[src/rtl/freq_spi_loader.sv]
// freq_spi_loader
//   Loads one frequency word from the LUT and writes it to the RF synthesiser
//   as two 16-bit mode-0 SPI frames: FreqData[31:16] first, then FreqData[15:0].
//   Each frame is sent MSB first.
//
//   Ports
//     clk, rstn           clock, synchronous active-low reset
//     start, freq_num_in  load request and channel index (sampled when idle)
//     FreqNum             registered channel index to the LUT
//     FreqData            LUT word, sampled at the end of the 2-cycle LUT wait
//     busy, done          transfer in progress / one-cycle completion pulse
//     spi_cs_n, spi_sclk, spi_mosi  SPI pins (sclk idles low)
//
//   Optional feature macro: FREQ_LOADER_SKIP_SAME_EN
//     When this macro is defined, a request for the channel index that was
//     last loaded successfully completes without SPI traffic.
module freq_spi_loader #(
  parameter int CLK_DIV = 4,
  parameter int CS_GAP  = 4
) (
  input  logic        clk,
  input  logic        rstn,
  input  logic        start,
  input  logic [4:0]  freq_num_in,
  output logic [4:0]  FreqNum,
  input  logic [31:0] FreqData,
  output logic        busy,
  output logic        done,
  output logic        spi_cs_n,
  output logic        spi_sclk,
  output logic        spi_mosi
);

  // The divider also times the LUT wait, so it needs to be able to hold 1.
  localparam int DW = (CLK_DIV > 2) ? $clog2(CLK_DIV) : 1;
  localparam int GW = (CS_GAP  > 2) ? $clog2(CS_GAP)  : 1;
  localparam logic [DW-1:0] DIV_LAST = DW'(CLK_DIV - 1);
  localparam logic [GW-1:0] GAP_LAST = GW'(CS_GAP - 1);

  localparam logic [2:0] S_IDLE  = 3'd0;
  localparam logic [2:0] S_LUT   = 3'd1;
  localparam logic [2:0] S_SHIFT = 3'd2;
  localparam logic [2:0] S_GAP   = 3'd3;
`ifdef FREQ_LOADER_SKIP_SAME_EN
  localparam logic [2:0] S_SKIP  = 3'd4;
  logic [4:0] last_num;
  logic       last_valid;
`endif

  logic [2:0]    state;
  logic [DW-1:0] div;
  logic [GW-1:0] gap;
  logic [3:0]    bit_cnt;
  logic          frame;
  // The whole word shifts left through both frames; after frame0 the low
  // half sits in the top bits, so mosi always comes from sh[31].
  logic [31:0]   sh;

  always_ff @(posedge clk) begin
    if (!rstn) begin
      state    <= S_IDLE;
      FreqNum  <= '0;
      busy     <= 1'b0;
      done     <= 1'b0;
      spi_cs_n <= 1'b1;
      spi_sclk <= 1'b0;
      spi_mosi <= 1'b0;
      div      <= '0;
      gap      <= '0;
      bit_cnt  <= '0;
      frame    <= 1'b0;
      sh       <= '0;
`ifdef FREQ_LOADER_SKIP_SAME_EN
      last_num   <= '0;
      last_valid <= 1'b0;
`endif
    end else begin
      done <= 1'b0;
      case (state)
        S_IDLE: begin
          if (start) begin
            FreqNum <= freq_num_in;
            busy    <= 1'b1;
            div     <= '0;
`ifdef FREQ_LOADER_SKIP_SAME_EN
            if (last_valid && (freq_num_in == last_num)) state <= S_SKIP;
            else                                         state <= S_LUT;
`else
            state <= S_LUT;
`endif
          end
        end
`ifdef FREQ_LOADER_SKIP_SAME_EN
        S_SKIP: begin
          busy       <= 1'b0;
          done       <= 1'b1;
          last_valid <= 1'b1;
          last_num   <= FreqNum;
          state      <= S_IDLE;
        end
`endif
        S_LUT: begin
          if (div == DW'(1)) begin
            div      <= '0;
            sh       <= FreqData;
            frame    <= 1'b0;
            bit_cnt  <= '0;
            spi_cs_n <= 1'b0;
            spi_sclk <= 1'b0;
            spi_mosi <= FreqData[31];
            state    <= S_SHIFT;
          end else begin
            div <= div + 1'b1;
          end
        end
        S_SHIFT: begin
          if (div == DIV_LAST) begin
            div <= '0;
            if (!spi_sclk) begin
              spi_sclk <= 1'b1;
            end else begin
              // End of a high phase: next bit (or end of frame) starts low.
              spi_sclk <= 1'b0;
              sh       <= sh << 1;
              bit_cnt  <= bit_cnt + 1'b1;
              if (bit_cnt == 4'd15) begin
                spi_cs_n <= 1'b1;
                spi_mosi <= 1'b0;
                gap      <= '0;
                state    <= S_GAP;
              end else begin
                spi_mosi <= sh[30];
              end
            end
          end else begin
            div <= div + 1'b1;
          end
        end
        S_GAP: begin
          if (gap == GAP_LAST) begin
            gap <= '0;
            if (!frame) begin
              frame    <= 1'b1;
              spi_cs_n <= 1'b0;
              spi_mosi <= sh[31];
              state    <= S_SHIFT;
            end else begin
              busy  <= 1'b0;
              done  <= 1'b1;
              state <= S_IDLE;
`ifdef FREQ_LOADER_SKIP_SAME_EN
              last_valid <= 1'b1;
              last_num   <= FreqNum;
`endif
            end
          end else begin
            gap <= gap + 1'b1;
          end
        end
        default: state <= S_IDLE;
      endcase
    end
  end

endmodule

[config.mk]
export PLATFORM = asap7
export DESIGN_NAME = freq_spi_loader
export DESIGN_NICKNAME = d
export VERILOG_FILES = /design/src/rtl/freq_spi_loader.sv
export SDC_FILE = /design/constraint.sdc
export NUM_CORES = 1
export LEC_CHECK = 0
export ABC_AREA = 1
export ABC_CLOCK_PERIOD_IN_PS = 240
export BUFFER_PORTS_ARGS = -buffer_cell BUFx2_ASAP7_75t_R
export CORE_MARGIN = 1
export CORE_UTILIZATION = 50
export CORNER = TC
export DETAILED_ROUTE_END_ITERATION = 6
export PLACE_DENSITY = 0.75
export SLEW_MARGIN = 10
export SYNTH_ARGS = -nofsm -noshare
export SYNTH_HDL_FRONTEND = slang
export SYNTH_SLANG_ARGS = --single-unit
export TNS_END_PERCENT = 20
[constraint.sdc]
# times in ps, capacitances in fF
create_clock -name clk -period 240 [get_ports clk]
set_input_delay 24 -clock clk [delete_from_list [all_inputs] [get_ports clk]]
set_output_delay 24 -clock clk [all_outputs]
set_load 1 [all_outputs]
==> flow_summary.yaml, run 1 <==
routing:
  drt_pre_antenna_iters: 2
  dr_wl_m3_um: 394
  vias: 3188
  viasPerCell: 6.03
  wirelength_um: 802
  wl_per_cell_um: 1.52
  wl_m4_um: 55
  m2_length_um: 324
  drc: 0
  routed.top_layer: "M5"
  ant_nets: 0
  drt_iter0_drc: 78
cells_and_area:
  register_area_sq_um: 15.5
  synthToLayoutAreaGrowth_pct: 24.7
  fin_nets: 498
  drive_above_1_share: 0.412
  fillers: 469
  multi_input_area_sq_um: 27.1
  n_antenna_cell: 0
job:
  maxCapViolCount: 0
sta:
  maxSlewViolCount: 0
  setup_tns_ps: -983
  max_slew_margin: 0.777
  rsz0062_at_grt: "yes"
  finalCritPeriodShare: 1.12
  fin_skew_ps: 6.58
  fmax_mhz: 3720
  final.min_clock_period_ps: 269
  final-setup-viol-count: 43
  hold_viol: 0
  timing.final.ws_setup_ps: -28.9
  worst_pin_slew_ps: 71.5
yosys:
  synth_nets: 398
  yosysMostFrequentCell: "AO21x1"
  synth_common_cells: "AO21x1, DFFHQNx1, NOR2x1"
  synth_cell_type_count: 27
  yosys_warnings: 1
  synthArstFlopShare: 0
  netlist.area_leader.share: 0.333
  syn_area_sq_um: 46.4
  syn-instance-count: 358
  yosysTopAreaCell: "DFFHQNx1"
  synth-main-ff-cell: "DFFHQNx1"
  ys_seq_elements: 53
  yosysSeqAreaShare: 0.333
  postSynthAreaPerCell_sq_um: 0.130
  synthTopCellsByArea: "DFFHQNx1, AO21x1, AOI21x1, NAND2x2, NOR2x1"
floorplanning:
  die-width_um: 11.6
  die_area_sq_um: 135
  start_util: 0.514
  core_sq_um: 90.3
  num_rows: 35
  fp.dieH_um: 11.6
  num_io_pins: 50
clock_network:
  numCtsBuffers: 5
  clk_pin_slew_worst_paths_ps: 49
  htreeDepth: 2
  cts.path.max_buffers: 2
  root_buffer: "BUFx2"
  clk_latency_ps: 59
  cts_tree: "built"
  clock-sinks: 53
setup_path:
  worst_setup_path_start_kind: "register"
  path_depth: 9
  reg2reg_slack_ps: -29
  crit_path_frequent_cell: "NAND2x2"
  critPathLaunch: "state[1]"
  cp-end-kind: "register"
  crit_chain: "INVx4 -> NOR2x2 -> NAND2x2 -> NAND2x2 -> NOR2x2 -> AND2x6 -> BUFx6f -> NAND2x2 -> AOI21x1"
  worst_r2r_path_depth: 9
  critPathMaxFanout: 7
  criticalPathCategory: "register to register"
  cp_slowest_stage_delay_ps: 81
  r2r-start: "state[1]"
  reg2reg_to: "bit_cnt[0]"
  arrival_ps: 311
  cp_top_family: "simple AND/OR/NAND/NOR gates"
  crit_end: "bit_cnt[0]"
  crit_slowest_cell: "DFFHQNx1"
  crit_buf_inv: 2
  crit_required_ps: 282
place:
  dpl.hpwl_um: 572
  portBuffers: 49
  routabilityCongestion: 0.542
outcome:
  violations: "negative setup slack"
  status: "finished with violations"
pwr:
  p_comb_frac: 0.616
  peakVddDrop_uv: 8210
  pwr-share-clk: 0.097
  pwr-share-seq: 0.287
  power_switching_share: 0.424
  p_leak_nw: 53.0
  power_mw: 1.58
  p_sw_mw: 0.670
  power_density_mw_per_mm2: 27300
  internal-power_mw: 0.910
hold_path:
  hold_path.class: "primary input to register"
  min_from: "FreqData[14]"
global_routing:
  track_usage: 0.0746
  grt_pass1_vias: 3184
  overflow: 0
  grt_max_degree: 30
  grt_pass1_wl_um: 1350
==> cell families after synthesis <==
kind of cell    Yosys count  synth area share
simple gates            121             0.283
compound gates          130             0.284
buf+inv                  53            0.0967
flops                    53             0.333
xor+xnor                  1           0.00345
==> worst reg2reg max path, delay by kind of cell, from the launching register on <==
family                 cells  stage delay [ps]
AND/OR/NAND/NOR            6              114
flip-flops                 1               81
buffers and inverters      2               47
AO/OA/AOI/OAI              1               11
==> worst min path at each step <==
stage | end | slack [ps] | cells after the start
4_1_cts | sh[19] | 0.5 | 4
2_1_floorplan | FreqNum[0] | 43 | 1
3_5_place_dp | spi_mosi | 54 | 1
6_report | sh[14] | 2 | 4
5_1_grt | sh[14] | 0.1 | 4
3_3_place_gp | spi_mosi | 54 | 1
==> power by group through the flow <==
stage | sequential, mW | clock (mW) | combinational [mW]
5_1_grt | 0.459 | 0.162 | 1.02
3_3_place_gp | 0.465 | 0 | 0.857
2_1_floorplan | 0.460 | 0 | 0.749
4_1_cts | 0.454 | 0.156 | 0.909
3_5_place_dp | 0.467 | 0 | 0.863
6_report | 0.453 | 0.154 | 0.973
==> cells in the final DEF (no fill, tap or decap), types with 2 or more instances in the layout <==
cell / synthesis / routed
INVx1: 24 / 23
NAND3x1: 5 / 3
BUFx3: 2 / 25
OA211x2: 6 / 6
NAND2x1: 27 / 23
NAND2x2: 32 / 36
OR4x1: 2 / 2
NOR2x1: 45 / 43
AND2x2: 2 / 2
BUFx2: 18 / 83
OAI21x1: 6 / 6
NOR2x2: 4 / 6
NAND3x2: 0 / 2
BUFx6f: 1 / 14
AOI21x1: 42 / 42
BUFx12f: 6 / 4
OA21x2: 3 / 3
DFFHQNx1: 53 / 53
AO21x1: 71 / 71
==> sequential cells by signal, summed over array words and instances (netlist names) <==
register and count:
spi_cs_n 1, sh 32, gap 2, div 2, done 1, FreqNum 5
busy 1, frame 1, spi_sclk 1, spi_mosi 1, bit_cnt 4, state 2
==> stage by stage <==
step	hold WS, ps	worst slack, ps	area [sq um]	instances	utilization
floorplan	43.4	-29.0	46.4	358	-
global placement	53.9	-16.4	53.2	488	0.589
detailed placement	54.1	-20.4	53.2	488	0.589
CTS	0.521	-24.2	56.5	521	0.626
global route	0.0967	-35.6	57.9	529	0.641
finish	2.25	-28.9	57.9	529	0.641
==> cell type report <==
class | instances | share of cell area
Timing Repair Buffer | 120 | 0.190
Multi-Input combinational cell | 252 | 0.469
Sequential cell | 53 | 0.267
Tap cell | 70 | 0.0353
Inverter | 26 | 0.0224
Clock buffer | 8 | 0.0164
==> repair_timing <==
item,in CTS,in global routing
pin swaps,37,11
setup buffers,2,1
endpoints found under the setup margin,44,46
hold endpoints to repair,26,4
resized for setup,6,14
cloned,0,3
hold buffers,23,4
==> metal layers <==
metal	vias to the layer above	GRT usage
M3	123	0.152
M4	28	0.0236
M1	1369	-
M7	-	0
M6	0	0
M2	1668	0.165
M5	0	0.0217
No activity file was read; power rests on OpenSTA's default activity.
==> inputs of run 2 (changes only) <==
--- a/config.mk
+++ b/config.mk
@@ -13,6 +13,7 @@
 export CORNER = TC
 export DETAILED_ROUTE_END_ITERATION = 6
 export PLACE_DENSITY = 0.75
+export SKIP_LAST_GASP = 1
 export SLEW_MARGIN = 10
 export SYNTH_ARGS = -nofsm -noshare
 export SYNTH_HDL_FRONTEND = slang
==> run 2 against run 1 <==
- the run still ends with negative setup slack unresolved
- clock skew is 0.57 ps lower
- clock power hardly changed
- critical path depth stayed put
- sequential share of layout area is 0.17 points higher
- first-iteration DRC count is 19% lower
- combinational power is 0.8% lower
- setup slack worse by 2.4 ps
- non-clock buffer count stayed put
- flip-flop and latch count stayed put
- utilization is 0.40 points lower
- largest power group unchanged
==> flow_summary.yaml, run 2 (synthesis gave the netlist of run 1 again) <==
sta:
  fmax_mhz: 3690
  fin_skew_ps: 6.01
  hold_viol: 0
  max_slew_margin: 0.775
  timing.final.ws_setup_ps: -31.3
  final.min_clock_period_ps: 271
  maxSlewViolCount: 0
  finalCritPeriodShare: 1.13
  worst_pin_slew_ps: 71.9
  whs_ps: 2.76
  final-setup-viol-count: 43
  rsz0062_at_grt: "yes"
floorplanning:
  num_rows: 35
  core_sq_um: 90.3
  fp.dieH_um: 11.6
  die_area_sq_um: 135
  die-width_um: 11.6
  num_io_pins: 50
  start_util: 0.514
setup_path:
  cp-end-kind: "register"
  critPathMaxFanout: 7
  crit_required_ps: 282
  crit_slowest_cell: "DFFHQNx1"
  criticalPathCategory: "register to register"
  r2r-start: "state[1]"
  reg2reg_slack_ps: -31
  crit_chain: "INVx4 -> NOR2x2 -> NAND2x2 -> NAND2x2 -> NOR2x2 -> AND2x6 -> BUFx6f -> NAND2x2 -> AOI21x1"
  worst_r2r_path_depth: 9
  arrival_ps: 314
  cp_slowest_stage_delay_ps: 80
  crit_end: "bit_cnt[0]"
  worst_setup_path_start_kind: "register"
  reg2reg_to: "bit_cnt[0]"
  crit_path_frequent_cell: "NAND2x2"
  critPathLaunch: "state[1]"
routing:
  drt_iter0_drc: 63
  viasPerCell: 6.16
  wirelength_um: 814
  wl_per_cell_um: 1.54
  vias: 3261
  drc: 0
  drt_pre_antenna_iters: 3
  ant_nets: 0
outcome:
  violations: "negative setup slack"
  status: "finished with violations"
global_routing:
  grt_max_degree: 30
  track_usage: 0.0736
  grt_pass1_vias: 3123
  overflow: 0
  grt_pass1_wl_um: 1330
pwr:
  pwr-share-clk: 0.097
  p_comb_frac: 0.614
  p_sw_mw: 0.666
  power_mw: 1.57
  p_leak_nw: 53.0
  peakVddDrop_uv: 8060
  power_switching_share: 0.423
  pwr-share-seq: 0.288
  internal-power_mw: 0.906
  power_density_mw_per_mm2: 27300
job:
  maxCapViolCount: 0
clock_network:
  cts_tree: "built"
  root_buffer: "BUFx2"
  clock-sinks: 53
  numCtsBuffers: 5
  clk_pin_slew_worst_paths_ps: 48
  htreeDepth: 2
  clk_latency_ps: 59
  cts.path.max_buffers: 2
cells_and_area:
  synthToLayoutAreaGrowth_pct: 23.9
  reg_top3: "sh: 32 flops, FreqNum: 5 flops, bit_cnt: 4 flops"
  largest_register: "sh"
  fin_nets: 498
  n_antenna_cell: 0
  drive_above_1_share: 0.401
  final_common_cell: "BUFx2"
  largest_reg_flops: 32
  mostFrequentLayoutCells: "BUFx2, AO21x1, DFFHQNx1"
place:
  portBuffers: 49
  routabilityCongestion: 0.542
  dpl.hpwl_um: 572
  pre_cts_ws_ps: -20.4
hold_path:
  min_from: "FreqData[18]"
  hold_path.class: "primary input to register"
-- run 2: critical path: cells and delay by family, from the launching register on --
kind            cells  cell delay, ps
flops               1              80
simple gates        6             114
compound gates      1              12
buf+inv             2              47
-- run 2: worst min-delay path by stage --
stage | slack, ps | to | depth (start not counted)
after CTS | -9 | spi_sclk | 3
final | 3 | sh[18] | 4
after global routing | 0.1 | sh[14] | 4
after detailed placement | 54 | spi_mosi | 1
after global placement | 54 | spi_mosi | 1
after floorplan | 43 | FreqNum[0] | 1
-- run 2: timing repair --
| item | CTS | global route |
|---|---|---|
| resized for setup | 3 | 11 |
| endpoints found under the setup margin | 44 | 46 |
| hold buffers | 9 | 13 |
| endpoints found under the hold margin | 13 | 16 |
| setup buffers | 2 | 5 |
| cloned | 0 | 4 |
| pin swaps | 0 | 11 |
-- run 2: power by group through the flow --
stage                     registers [mW]  logic [mW]  clock network, mW
after floorplan                    0.460       0.749                  0
after global placement             0.465       0.857                  0
after detailed placement           0.467       0.863                  0
after CTS                          0.453       0.890              0.156
after global routing               0.459        1.01              0.162
final                              0.453       0.965              0.153
-- run 2: per-layer routing --
metal / track usage / up-vias / routed length, um
M7: 0 / - / 0
M1: - / 1370 / -
M4: 0.0248 / 30 / 70
M6: 0 / 0 / 0
M3: 0.147 / 150 / 397
M5: 0.0230 / 0 / 28
M2: 0.164 / 1711 / 317
-- run 2: final cells by class --
| type | instances | area [sq um] |
|---|---|---|
| Timing Repair Buffer | 120 | 11.0 |
| Fill cell | 472 | 32.8 |
| Sequential cell | 53 | 15.5 |
| Tap cell | 70 | 2.04 |
| Multi-Input combinational cell | 252 | 26.8 |
| Inverter | 26 | 1.30 |
| Clock buffer | 8 | 0.948 |
-- run 2: per-stage QoR --
stage                     instances  setup TNS [ps]  area, sq um   util
after detailed placement        488            -686         53.2  0.589
after global placement          488            -547         53.2  0.589
after global routing            529           -1380         57.5  0.637
final                           529           -1064         57.5  0.637
after CTS                       507            -900         55.2  0.611
after floorplan                 358            -923         46.4      -
==> inputs of run 3 (changes only) <==
--- a/config.mk
+++ b/config.mk
@@ -12,6 +12,7 @@
 export CORE_UTILIZATION = 50
 export CORNER = TC
 export DETAILED_ROUTE_END_ITERATION = 6
+export HOLD_SLACK_MARGIN = 12.0
 export PLACE_DENSITY = 0.75
 export SKIP_LAST_GASP = 1
 export SLEW_MARGIN = 10
==> constraint.sdc (replaced) <==
# times in ps, capacitances in fF
create_clock -name clk -period 240 [get_ports clk]
set_input_delay 12 -clock clk [delete_from_list [all_inputs] [get_ports clk]]
set_output_delay 12 -clock clk [all_outputs]
set_load 1 [all_outputs]
==> run 3 against run 2 <==
- the run still ends with negative setup slack unresolved
- fmax grew 1.7%
- worst hold slack better by 14 ps
- flip-flop and latch count unchanged
- cell count up 11%
- design area up 7.2%
- register-to-register slack better by 4 ps
- sequential share of layout area down 1.8 points
- routed wire length grew 2.9%
- clock skew up 1.5 ps
- non-clock buffer count grew 60
- critical path type unchanged
- critical endpoint is now sh[17]
- largest power group unchanged
==> flow_summary.yaml, run 3 (synthesis gave the netlist of run 1 again) <==
job:
  maxCapViolCount: 0
cells_and_area:
  mostFrequentLayoutCells: "BUFx2, AO21x1, DFFHQNx1"
  fin_nets: 558
  largest_register: "sh"
  final_common_cell: "BUFx2"
  synthToLayoutAreaGrowth_pct: 32.8
  n_antenna_cell: 0
  reg_top3: "sh: 32 flops, FreqNum: 5 flops, bit_cnt: 4 flops"
  finalInstanceArea_sq_um: 61.6
  drive_above_1_share: 0.470
  largest_reg_flops: 32
pwr:
  power_switching_share: 0.435
  peakVddDrop_uv: 9330
  p_leak_nw: 56.2
  p_sw_mw: 0.673
  power_density_mw_per_mm2: 25100
  pwr-share-clk: 0.081
  pwr-share-seq: 0.293
  p_comb_frac: 0.626
  internal-power_mw: 0.875
global_routing:
  overflow: 0
  grt_max_degree: 25
  track_usage: 0.0781
  grt_pass1_wl_um: 1440
  grt_pass1_vias: 3441
clock_network:
  cts.path.max_buffers: 2
  root_buffer: "BUFx2"
  htreeDepth: 2
  cts_tree: "built"
  numCtsBuffers: 5
  clk_latency_ps: 62
  clock-sinks: 53
  clk_pin_slew_worst_paths_ps: 54
routing:
  drt_pre_antenna_iters: 3
  wirelength_um: 838
  drc: 0
  viasPerCell: 5.93
  wl_per_cell_um: 1.42
  vias: 3495
  drt_iter0_drc: 85
  ant_nets: 0
sta:
  worst_pin_slew_ps: 99.9
  finalCritPeriodShare: 1.11
  fin_skew_ps: 7.49
  hold_viol: 0
  final-setup-viol-count: 51
  final.min_clock_period_ps: 267
  setup_tns_ps: -955
  maxSlewViolCount: 0
  timing.final.ws_setup_ps: -26.9
  max_slew_margin: 0.688
  fmax_mhz: 3750
  rsz0062_at_grt: "yes"
hold_path:
  hold_path.class: "primary input to register"
  min_from: "FreqData[0]"
place:
  placed_cell_area_sq_um: 52.8
  portBuffers: 49
  dpl.hpwl_um: 558
  routabilityCongestion: 0.566
  pre_cts_ws_ps: -16.7
setup_path:
  r2r-start: "state[1]"
  worst_setup_path_start_kind: "register"
  arrival_ps: 312
  crit_chain: "INVx4 -> NOR2x2 -> NAND2x2 -> NAND2x2 -> NOR2x2 -> AND2x6 -> BUFx12f -> NAND2x1 -> AOI21x1"
  critPathMaxFanout: 7
  critPathLaunch: "state[1]"
  cp_slowest_stage_delay_ps: 86
  crit_required_ps: 285
  reg2reg_slack_ps: -27
  cp-end-kind: "register"
  criticalPathCategory: "register to register"
  crit_slowest_cell: "DFFHQNx2"
outcome:
  violations: "negative setup slack"
  status: "finished with violations"
floorplanning:
  num_io_pins: 50
  num_rows: 35
  die-width_um: 11.6
  core_sq_um: 90.3
  fp.dieH_um: 11.6
  die_area_sq_um: 135
  start_util: 0.514
## run 3: critical path: cells and delay by family, from the launching register on
family	cells	cell delay, ps
AOI/OAI and AO/OA	1	12
buffers and inverters	2	41
DFF	1	86
and+or+nand+nor	6	106
## run 3: metrics by stage
| step | cells | hold slack [ps] | power, mW | util |
|---|---|---|---|---|
| 6_report | 589 | 17.2 | 1.55 | 0.682 |
| 5_1_grt | 589 | 13.3 | 1.60 | 0.682 |
| 4_1_cts | 578 | 14.6 | 1.46 | 0.664 |
| 3_5_place_dp | 486 | 48.1 | 1.31 | 0.584 |
| 3_3_place_gp | 486 | 47.8 | 1.30 | 0.584 |
| 2_1_floorplan | 358 | 31.4 | 1.21 | - |
## run 3: timing repair
item	CTS	global route
pin swaps	0	12
hold buffers	84	0
setup buffers	0	8
cloned	0	3
setup endpoints to repair	50	53
gates resized for setup	4	15
hold endpoints to repair	47	0
## run 3: final timing paths
check / end / depth (start not counted)
setup / recovery: sh[17] / 9
hold / removal: sh[0] / 6
setup reg to reg: sh[17] / 9
hold reg to reg: spi_mosi / 1
## run 3: power by group through the flow
| stage | registers, mW | clock network, mW | logic, mW |
|---|---|---|---|
| after floorplan | 0.460 | 0 | 0.749 |
| after global placement | 0.466 | 0 | 0.836 |
| after detailed placement | 0.467 | 0 | 0.841 |
| after CTS | 0.453 | 0.127 | 0.884 |
| after global routing | 0.459 | 0.135 | 1.01 |
| final | 0.454 | 0.126 | 0.969 |
## run 3: final cells by class
type / instances / area, sq um
inverters: 26 / 1.30
flip-flops and latches: 53 / 15.5
well taps: 70 / 2.04
clock buffers: 5 / 0.365
multi-input cells: 252 / 26.6
repair buffers: 180 / 15.3
fillers: 464 / 28.7
clock inverters: 3 / 0.525
## run 3: layer usage
metal	wire, um	GRT usage	vias up
M1	-	-	1491
M2	329	0.166	1841
M3	423	0.168	135
M4	56	0.0228	28
M5	29	0.0217	0
M6	0	0	0
M7	0	0	-
